===== config.mk =====
export PLATFORM = ihp-sg13g2
export DESIGN_NAME = bus_sync_arbiter
export DESIGN_NICKNAME = d
export VERILOG_FILES = /design/src/rtl/bus_sync_arbiter.sv
export SDC_FILE = /design/constraint.sdc
export NUM_CORES = 1
export LEC_CHECK = 0
export BUFFER_PORTS_ARGS = -buffer_cell sg13g2_buf_2
export CELL_PAD_IN_SITES_DETAIL_PLACEMENT = 0
export CELL_PAD_IN_SITES_GLOBAL_PLACEMENT = 1
export CORE_AREA = 35 35 167 170
export DETAILED_ROUTE_END_ITERATION = 7
export DIE_AREA = 0 0 202 205
export PLACE_DENSITY_LB_ADDON = 0.1
export SETUP_SLACK_MARGIN = 0.2
export SLEW_MARGIN = 20
export SYNTH_ARGS = -nofsm -noshare
export SYNTH_HDL_FRONTEND = slang
export SYNTH_SLANG_ARGS = --single-unit
export TNS_END_PERCENT = 30

===== constraint.sdc =====
create_clock -name src_clk -period 3.79 [get_ports src_clk]
set_clock_uncertainty 0.15 [all_clocks]
set_input_delay 0.5685 -clock src_clk [delete_from_list [all_inputs] [get_ports src_clk]]
set_output_delay 0.5685 -clock src_clk [all_outputs]
set_load 0.01 [all_outputs]

===== src/rtl/bus_sync_arbiter.sv =====
// Round-robin source-side scheduler feeding one word-wide CDC bus synchronizer,
// spacing issues by GAP cycles. Define BUS_SYNC_ARB_STATS_EN to add issue/stall counters.
module bus_sync_arbiter #(
  parameter int unsigned NUM_REQ    = 4,
  parameter int unsigned DATA_WIDTH = 32,
  parameter int unsigned ID_WIDTH   = 2,
  parameter int unsigned GAP        = 6
) (
  input  logic                          src_clk,
  input  logic                          src_rstn,
  input  logic [NUM_REQ-1:0]            req,
  input  logic [NUM_REQ*DATA_WIDTH-1:0] req_data,
  output logic [NUM_REQ-1:0]            gnt,
  output logic [DATA_WIDTH-1:0]         sync_din,
  output logic                          sync_din_vld,
  output logic [ID_WIDTH-1:0]           sync_id,
  output logic                          busy
`ifdef BUS_SYNC_ARB_STATS_EN
  ,
  output logic [15:0]                   issue_cnt,
  output logic [15:0]                   stall_cnt
`endif
);

  localparam int unsigned CntW = $clog2(GAP);

  typedef enum logic [1:0] {StIdle, StIssue, StHoldoff} state_e;

  state_e                  state_q, state_d;
  logic [CntW-1:0]         cnt_q, cnt_d;
  logic [ID_WIDTH-1:0]     ptr_q, ptr_d;
  logic [NUM_REQ-1:0]      gnt_q, gnt_d;
  logic [DATA_WIDTH-1:0]   din_q;
  logic [ID_WIDTH-1:0]     id_q;
  logic                    vld_q;
  logic                    busy_q;

  logic                    win_found;
  logic [ID_WIDTH-1:0]     win_idx;
  logic [NUM_REQ-1:0]      win_oh;
  logic [DATA_WIDTH-1:0]   win_data;
  logic                    issue_go;
  int unsigned             arb_idx;

  // Scan requesters starting at the pointer; the first pending one wins.
  always_comb begin
    win_found = 1'b0;
    win_idx   = '0;
    win_oh    = '0;
    win_data  = '0;
    arb_idx   = 0;
    for (int unsigned i = 0; i < NUM_REQ; i++) begin
      arb_idx = (32'(ptr_q) + i) % NUM_REQ;
      if (!win_found && req[arb_idx]) begin
        win_found        = 1'b1;
        win_idx          = ID_WIDTH'(arb_idx);
        win_oh[arb_idx]  = 1'b1;
        win_data         = req_data[arb_idx*DATA_WIDTH +: DATA_WIDTH];
      end
    end
  end

  always_comb begin
    state_d  = state_q;
    cnt_d    = cnt_q;
    issue_go = 1'b0;
    unique case (state_q)
      StIdle: begin
        if (win_found) begin
          state_d  = StIssue;
          issue_go = 1'b1;
        end
      end
      StIssue: begin
        state_d = StHoldoff;
        cnt_d   = CntW'(GAP - 2);
      end
      StHoldoff: begin
        // Last spacing cycle doubles as the arbitration slot for back-to-back issues.
        if (cnt_q == '0) begin
          if (win_found) begin
            state_d  = StIssue;
            issue_go = 1'b1;
          end else begin
            state_d = StIdle;
          end
        end else begin
          cnt_d = cnt_q - 1'b1;
        end
      end
      default: state_d = StIdle;
    endcase
  end

  always_comb begin
    ptr_d = ptr_q;
    gnt_d = '0;
    if (issue_go) begin
      gnt_d = win_oh;
      ptr_d = (32'(win_idx) == NUM_REQ - 1) ? '0 : win_idx + 1'b1;
    end
  end

  always_ff @(posedge src_clk or negedge src_rstn) begin
    if (!src_rstn) begin
      state_q <= StIdle;
      cnt_q   <= '0;
      ptr_q   <= '0;
      gnt_q   <= '0;
      vld_q   <= 1'b0;
      din_q   <= '0;
      id_q    <= '0;
      busy_q  <= 1'b0;
    end else begin
      state_q <= state_d;
      cnt_q   <= cnt_d;
      ptr_q   <= ptr_d;
      gnt_q   <= gnt_d;
      vld_q   <= issue_go;
      busy_q  <= (state_d != StIdle);
      if (issue_go) begin
        din_q <= win_data;
        id_q  <= win_idx;
      end
    end
  end

  assign gnt          = gnt_q;
  assign sync_din     = din_q;
  assign sync_din_vld = vld_q;
  assign sync_id      = id_q;
  assign busy         = busy_q;

`ifdef BUS_SYNC_ARB_STATS_EN
  logic [15:0] issue_cnt_q, stall_cnt_q;
  logic        stall;

  // A pending request is stalled unless this is the arbitration slot of the window.
  assign stall = (|req) &&
                 ((state_q == StIssue) || ((state_q == StHoldoff) && (cnt_q != '0)));

  always_ff @(posedge src_clk or negedge src_rstn) begin
    if (!src_rstn) begin
      issue_cnt_q <= '0;
      stall_cnt_q <= '0;
    end else begin
      if (issue_go) begin
        issue_cnt_q <= issue_cnt_q + 16'd1;
      end
      if (stall && (stall_cnt_q != 16'hFFFF)) begin
        stall_cnt_q <= stall_cnt_q + 16'd1;
      end
    end
  end

  assign issue_cnt = issue_cnt_q;
  assign stall_cnt = stall_cnt_q;
`endif

endmodule


==> reports/results.txt, run 1 <==
count of nets after finishing - 775
maxcap violations - 0
total global routing overflow - 0
clock insertion delay at the later pin of the skew report - 0.23 ns
number of storage elements in the synthesis netlist - 46
number of buffers inserted to repair setup after CTS - 0
number of tap cells inserted - 0
crit share post-route - 60.5%
count of routing violations after the opening detailed-route iteration - 214
status - finished, final reports clean
Hold Path Class - flop to flop
Final Wtd Congestion - 0.586
number of gates resized after CTS - 0
area of the die - 41400 um^2
area of the mapped netlist - 7550 um^2
number of iterations in the first detailed-routing pass - 4
share of the yosys chip area belonging to registers - 29.9%
upper clock frequency limit - 436 MHz
fraction of synthesized cell area taken by the top area cell type - 31.3%
clock tree from TritonCTS - done
setup total negative slack - 0 ns
Max Transition Viols Final - 0
antenna cells - 0
HPWL after detailed placement - 18700 um
final setup vio count - 0
critical path startpoint category - flop
share of post-route cells with drive strength above 1 - 29.2%
maximum resistive drop on vdd - 3.70 mV
clock transition time at the flip-flop clock pins of the worst setup and hold paths - 0.05 ns
startpoint of the lowest-slack hold path - sync_id[1]$_DFFE_PN0P_
R2R Path Start - ptr_q[0]$_DFFE_PN0P_
Power Density - 325 nW/um^2
relative slew slack - 79.8%
worst hold stages - 2
synthesized area divided by synthesized cell count - 17.2 um^2
number of buffers created by CTS - 9
Chip Height - 205 um
Via density - 6.15
largest net degree at the start of global routing - 9
Max Fanout on Critical Path - 8
DRC Markers - 0
core area - 16900 um^2
worst hold slack - 0.146 ns
DIE WIDTH - 202 um
Layout Area Growth over Synthesis - 18.1%
count of yosys warnings during synthesis - 1
number of antenna violations at the first check in global routing - 0
WL Metal2 - 12200 um
all-layer global routing usage - 6.70%
H-tree depth - 3
Top FF cell, synth - sg13g2_dfrbpq_1
highest-count cells in the layout ignoring fill and taps - 173 x sg13g2_buf_2, 130 x sg13g2_mux2_1, 69 x sg13g2_a22oi_1
wire length on Metal4 - 296 um
required arrival time at the worst endpoint - 3.74 ns
number of max-fanout violations in the final report - 0
number of sinks on the clock net - 46
Synthesized Nets - 572
clock buffer depth - 2
Post-Syn Instances - 438
clock period minus final worst setup slack - 2.29 ns
Root Driver - sg13g2_buf_4
number of cells traversed by the worst register-to-register path - 9
Std-Cell Rows - 34
sort of element at the end of the critical path - flop
most common cell after layout, fill and taps aside - sg13g2_buf_2
number of placed I/O pins - 174
total routed wirelength - 21600 um
leakage dissipation - 546 nW
count of cell types in the netlist - 28
number of nets still failing antenna checks after routing - 0
WL per Instance - 33.6 um
global-route wire length before repair - 31300 um
critical setup path kind - flop to flop
transition time of the tightest slew-check pin - 0.507 ns
initial core utilization - 44.7%
number of global-route vias before repair - 4240
most area-hungry cell type in the Yosys netlist - sg13g2_mux2_1
Metal3 routed WL - 9070 um
number of vias after detailed routing - 3942
worst r2r dst - sync_din[17]$_DFFE_PN0P_
Worst Hold Endpoint - sync_id[1]$_DFFE_PN0P_
count of input and output buffers - 173
dominant cells by area after synthesis - sg13g2_mux2_1 31%, sg13g2_dfrbpq_1 30%, sg13g2_a22oi_1 9.9%, sg13g2_a221oi_1 6.3%, sg13g2_buf_8 3.4%
Worst EP arrival - 2.24 ns
setup repair after global routing missed its margin - false
Post-CTS Hold Fix Bufs - 0
count of final hold-check violations - 0
reg-to-reg slack, setup - 1.50 ns
## flip-flops by register name (all words and copies together), names as in the netlist
name and flops:
sync_din 32, gnt 4, cnt_q 3, ptr_q 2, state_q 2, sync_id 2, busy 1
## per-stage QoR
stage                     instances  power (mW)  area (um^2)  setup slack [ns]  util [%]
after floorplan                 438        2.39         7550              2.22         -
after global routing            641        3.10         8920              1.35      52.8
after global placement          630        2.70         8780              1.50      51.9
after detailed placement        630        2.72         8780              1.44      51.9
after CTS                       641        2.92         8920              1.50      52.8
final                           641        2.90         8920              1.50      52.8
## how the worst max path moves through the flow
stage / from / end / slack [ns] / depth (start not counted)
3_5_place_dp: req[0] / sync_din[13]$_DFFE_PN0P_ / 1.44 / 9
3_3_place_gp: req[0] / sync_din[14]$_DFFE_PN0P_ / 1.50 / 9
4_1_cts: ptr_q[0]$_DFFE_PN0P_ / sync_din[17]$_DFFE_PN0P_ / 1.50 / 9
5_1_grt: ptr_q[0]$_DFFE_PN0P_ / sync_din[17]$_DFFE_PN0P_ / 1.35 / 9
6_report: ptr_q[0]$_DFFE_PN0P_ / sync_din[17]$_DFFE_PN0P_ / 1.50 / 9
2_1_floorplan: req[0] / sync_din[0]$_DFFE_PN0P_ / 2.22 / 8
## cells in the mapped netlist, types with 8 or more instances
cell,n
sg13g2_o21ai_1,14
sg13g2_a221oi_1,33
sg13g2_buf_2,13
sg13g2_mux2_1,130
sg13g2_nor2_1,11
sg13g2_buf_4,12
sg13g2_a21oi_1,8
sg13g2_inv_1,40
sg13g2_nand2_1,9
sg13g2_a22oi_1,69
sg13g2_dfrbpq_1,46
sg13g2_buf_8,11
## layout make-up
type / instances / area, um^2
clock buffer: 9 / 131
clock inverter: 2 / 10.9
fill: 1004 / 7990
inverter: 41 / 225
multi-input combinational: 305 / 4260
sequential: 46 / 2250
timing repair buffer: 238 / 2040
## where the power goes
part / internal [mW] / total (mW) / switching, mW
logic: 0.800 / 1.62 / 0.821
clock network: 0.0889 / 0.195 / 0.106
registers: 0.998 / 1.08 / 0.0813
total: 1.89 / 2.90 / 1.01
## worst max-delay path, stage by stage, from the launching register on
cell             delay, ns
sg13g2_dfrbpq_1       0.24
sg13g2_buf_1          0.20
sg13g2_buf_1          0.22
sg13g2_buf_1          0.23
sg13g2_buf_1          0.23
sg13g2_buf_1          0.23
sg13g2_buf_1          0.21
sg13g2_mux2_1         0.20
sg13g2_a221oi_1       0.18
sg13g2_a22oi_1        0.08
## cells by family after synthesis
logic type / after synthesis / synth area share [%]
multiplexers: 130 / 31.3
AO/OA/AOI/OAI: 126 / 19.2
buffers and inverters: 87 / 13.8
AND/OR/NAND/NOR: 49 / 5.87
flip-flops: 46 / 29.9
## routing by layer
layer,vias up,GRT usage [%],share of wire (%)
Metal5,-,0,0
Metal4,0,0,1.4
Metal3,43,10.2,42
Metal2,1807,17.5,57
Metal1,2092,-,-
No activity file was read; power rests on OpenSTA's default activity.
==> run 2: changes to the inputs <==
- CORE_AREA: 35 35 167 170 -> 35 35 179 182
- DIE_AREA: 0 0 202 205 -> 0 0 214 217
- clock period: 3.79 -> 2.1 ns (I/O delays scaled with it)
==> run 2 against run 1 <==
Compared with the run above: sequential power rose by 82%; critical path depth decreased by 2; maximum frequency rose by 33%; hold slack got worse by 0.0081 ns; sequential share of layout area decreased by 0.59 points; via count up 2.8%; die area grew 12%; combinational power grew 83%; final cell count is 2.3% higher; register-to-register slack got worse by 1.1 ns; critical path type unchanged.
==> reports/results.txt, run 2 (synthesis gave the netlist of run 1 again) <==
number of sinks on the clock net - 46 (unchanged)
reg-to-reg slack, setup - 0.37 ns (-1.13 ns)
leakage dissipation - 766 nW (+40%)
worst hold stages - 2 (unchanged)
number of nets still failing antenna checks after routing - 0 (unchanged)
number of tap cells inserted - 0 (unchanged)
clock transition time at the flip-flop clock pins of the worst setup and hold paths - 0.03 ns (-0.02 ns)
Hold Path Class - flop to flop
most used cell along the critical path - sg13g2_buf_1
area of the die - 46400 um^2 (+12%)
number of placed I/O pins - 174 (unchanged)
number of iterations in the first detailed-routing pass - 4 (unchanged)
relative slew slack - 86.9% (+7.1 points)
total global routing overflow - 0 (unchanged)
setup total negative slack - 0 ns (unchanged)
total routed wirelength - 22500 um (+4.5%)
global-route wire length before repair - 32400 um (+3.5%)
sort of element at the end of the critical path - flop
worst hold slack - 0.138 ns (-0.00808 ns)
DIE WIDTH - 214 um (+5.9%)
count of final hold-check violations - 0 (unchanged)
Chip Height - 217 um (+5.9%)
upper clock frequency limit - 579 MHz (+33%)
Max Fanout on Critical Path - 8 (unchanged)
largest net degree at the start of global routing - 9 (unchanged)
required arrival time at the worst endpoint - 2.00 ns (-1.74 ns)
count of input and output buffers - 173 (unchanged)
Final Wtd Congestion - 0.561 (-4.3%)
number of fill cells - 1285 (+28%)
number of buffers inserted to repair setup after CTS - 0 (unchanged)
all-layer global routing usage - 6.27% (-0.43 points)
most common cell after layout, fill and taps aside - sg13g2_buf_2
WL Metal2 - 12600 um (+3.5%)
worst r2r dst - sync_din[13]$_DFFE_PN0P_
Metal3 routed WL - 9640 um (+6.3%)
clock tree from TritonCTS - done
Worst EP arrival - 1.62 ns (-0.62 ns)
critical setup path kind - flop to flop
clock buffer depth - 2 (unchanged)
Metal4 demand-to-capacity share in global routing - 0% (unchanged)
wire length on Metal4 - 264 um (-11%)
Max stage delay on crit path - 0.27 ns (+0.03 ns)
antenna cells - 0 (unchanged)
initial core utilization - 36.6% (-8.0 points)
number of antenna violations at the first check in global routing - 0 (unchanged)
H-tree depth - 3 (unchanged)
clock period minus final worst setup slack - 1.73 ns (-0.565 ns)
Max Transition Viols Final - 0 (unchanged)
number of max-fanout violations in the final report - 0 (unchanged)
highest-count cells in the layout ignoring fill and taps - 177 x sg13g2_buf_2, 130 x sg13g2_mux2_1, 74 x sg13g2_buf_1
Post-CTS Hold Fix Bufs - 0 (unchanged)
number of cells traversed by the worst register-to-register path - 7 (-2)
share of post-route cells with drive strength above 1 - 29.4% (+0.25 points)
GRT busiest layer - Metal2
final setup vio count - 0 (unchanged)
Std-Cell Rows - 38 (+12%)
number of gates resized after CTS - 0 (unchanged)
number of global-route vias before repair - 4445 (+4.8%)
crit share post-route - 82.2% (+22 points)
max FFs per register - 32 (unchanged)
WL per Instance - 34.3 um (+2.1%)
multi-input combinational cell area - 4260 um^2 (unchanged)
cells along the critical path - buf_1 -> buf_2 -> buf_1 -> buf_1 -> mux2_1 -> a221oi_1 -> a22oi_1
setup repair after global routing missed its margin - false
DRC Markers - 0 (unchanged)
count of nets after finishing - 790 (+1.9%)
R2R Path Start - ptr_q[0]$_DFFE_PN0P_
total power - 5.49 mW (+90%)
slowest stage cell on the critical path - sg13g2_dfrbpq_1
startpoint of the lowest-slack hold path - sync_id[1]$_DFFE_PN0P_
area of all placed cells without fillers - 9130 um^2 (+2.4%)
count of routing violations after the opening detailed-route iteration - 203 (-5.1%)
number of buffers created by CTS - 9 (unchanged)
transition time of the tightest slew-check pin - 0.329 ns (-0.178 ns)
area taken by flip-flops and latches - 2250 um^2 (unchanged)
HPWL after detailed placement - 19400 um (+4.0%)
global-route track usage on Metal3 - 9.82% (-0.33 points)
clock insertion delay at the later pin of the skew report - 0.17 ns (-0.06 ns)
Layout Area Growth over Synthesis - 20.9%
maxcap violations - 0 (unchanged)
instance area after placement - 8910 um^2 (+1.5%)
maximum resistive drop on vdd - 9.62 mV (+160%)
number of vias after detailed routing - 4053 (+2.8%)
Metal2 layer usage reported by global route - 15.8% (-1.7 points)
Via density - 6.18 (+0.46%)
critical path startpoint category - flop
Root Driver - sg13g2_buf_8
Worst Hold Endpoint - sync_id[1]$_DFFE_PN0P_
status - finished, final reports clean
fin util - 44.3% (-8.5 points)
core area - 20600 um^2 (+22%)
Power Density - 602 nW/um^2 (+85%)
[run 2: cell type report]
cell class                      instances  share of cell area [%]
Clock buffer                            9                    2.33
Clock inverter                          2                   0.119
Inverter                               41                    2.46
Multi-Input combinational cell        305                    46.6
Sequential cell                        46                    24.7
Timing Repair Buffer                  253                    23.8
[run 2: worst max path at each step]
stage                               from                       end  slack, ns  cells after the start
finish              ptr_q[0]$_DFFE_PN0P_  sync_din[13]$_DFFE_PN0P_       0.37                      7
global route        ptr_q[0]$_DFFE_PN0P_  sync_din[12]$_DFFE_PN0P_       0.21                      8
CTS                 ptr_q[0]$_DFFE_PN0P_  sync_din[12]$_DFFE_PN0P_       0.35                      7
detailed placement                req[0]  sync_din[16]$_DFFE_PN0P_       0.29                      9
global placement                  req[0]  sync_din[20]$_DFFE_PN0P_       0.36                      9
floorplan                         req[0]   sync_din[0]$_DFFE_PN0P_       0.78                      8
[run 2: routing by layer]
layer	share of wire [%]	vias to the layer above
Metal5	0	-
Metal4	1.2	0
Metal3	43	52
Metal2	56	1877
Metal1	-	2124
[run 2: worst max-delay path: cells and delay by family, from the launching register on]
| family | cells | cell delay (ns) |
|---|---|---|
| mux | 1 | 0.20 |
| flops | 1 | 0.27 |
| buf+inv | 4 | 0.73 |
| compound gates | 2 | 0.25 |
[run 2: metrics by stage]
stage               std cells  worst slack, ns
finish                    656            0.374
global route              656            0.213
CTS                       656            0.350
detailed placement        645            0.287
global placement          645            0.356
floorplan                 438            0.779
[run 2: power breakdown]
part | switching (mW) | internal, mW | total [mW]
combinational | 1.48 | 1.49 | 2.97
clock | 0.234 | 0.318 | 0.553
sequential | 0.160 | 1.81 | 1.97
total | 1.87 | 3.62 | 5.49
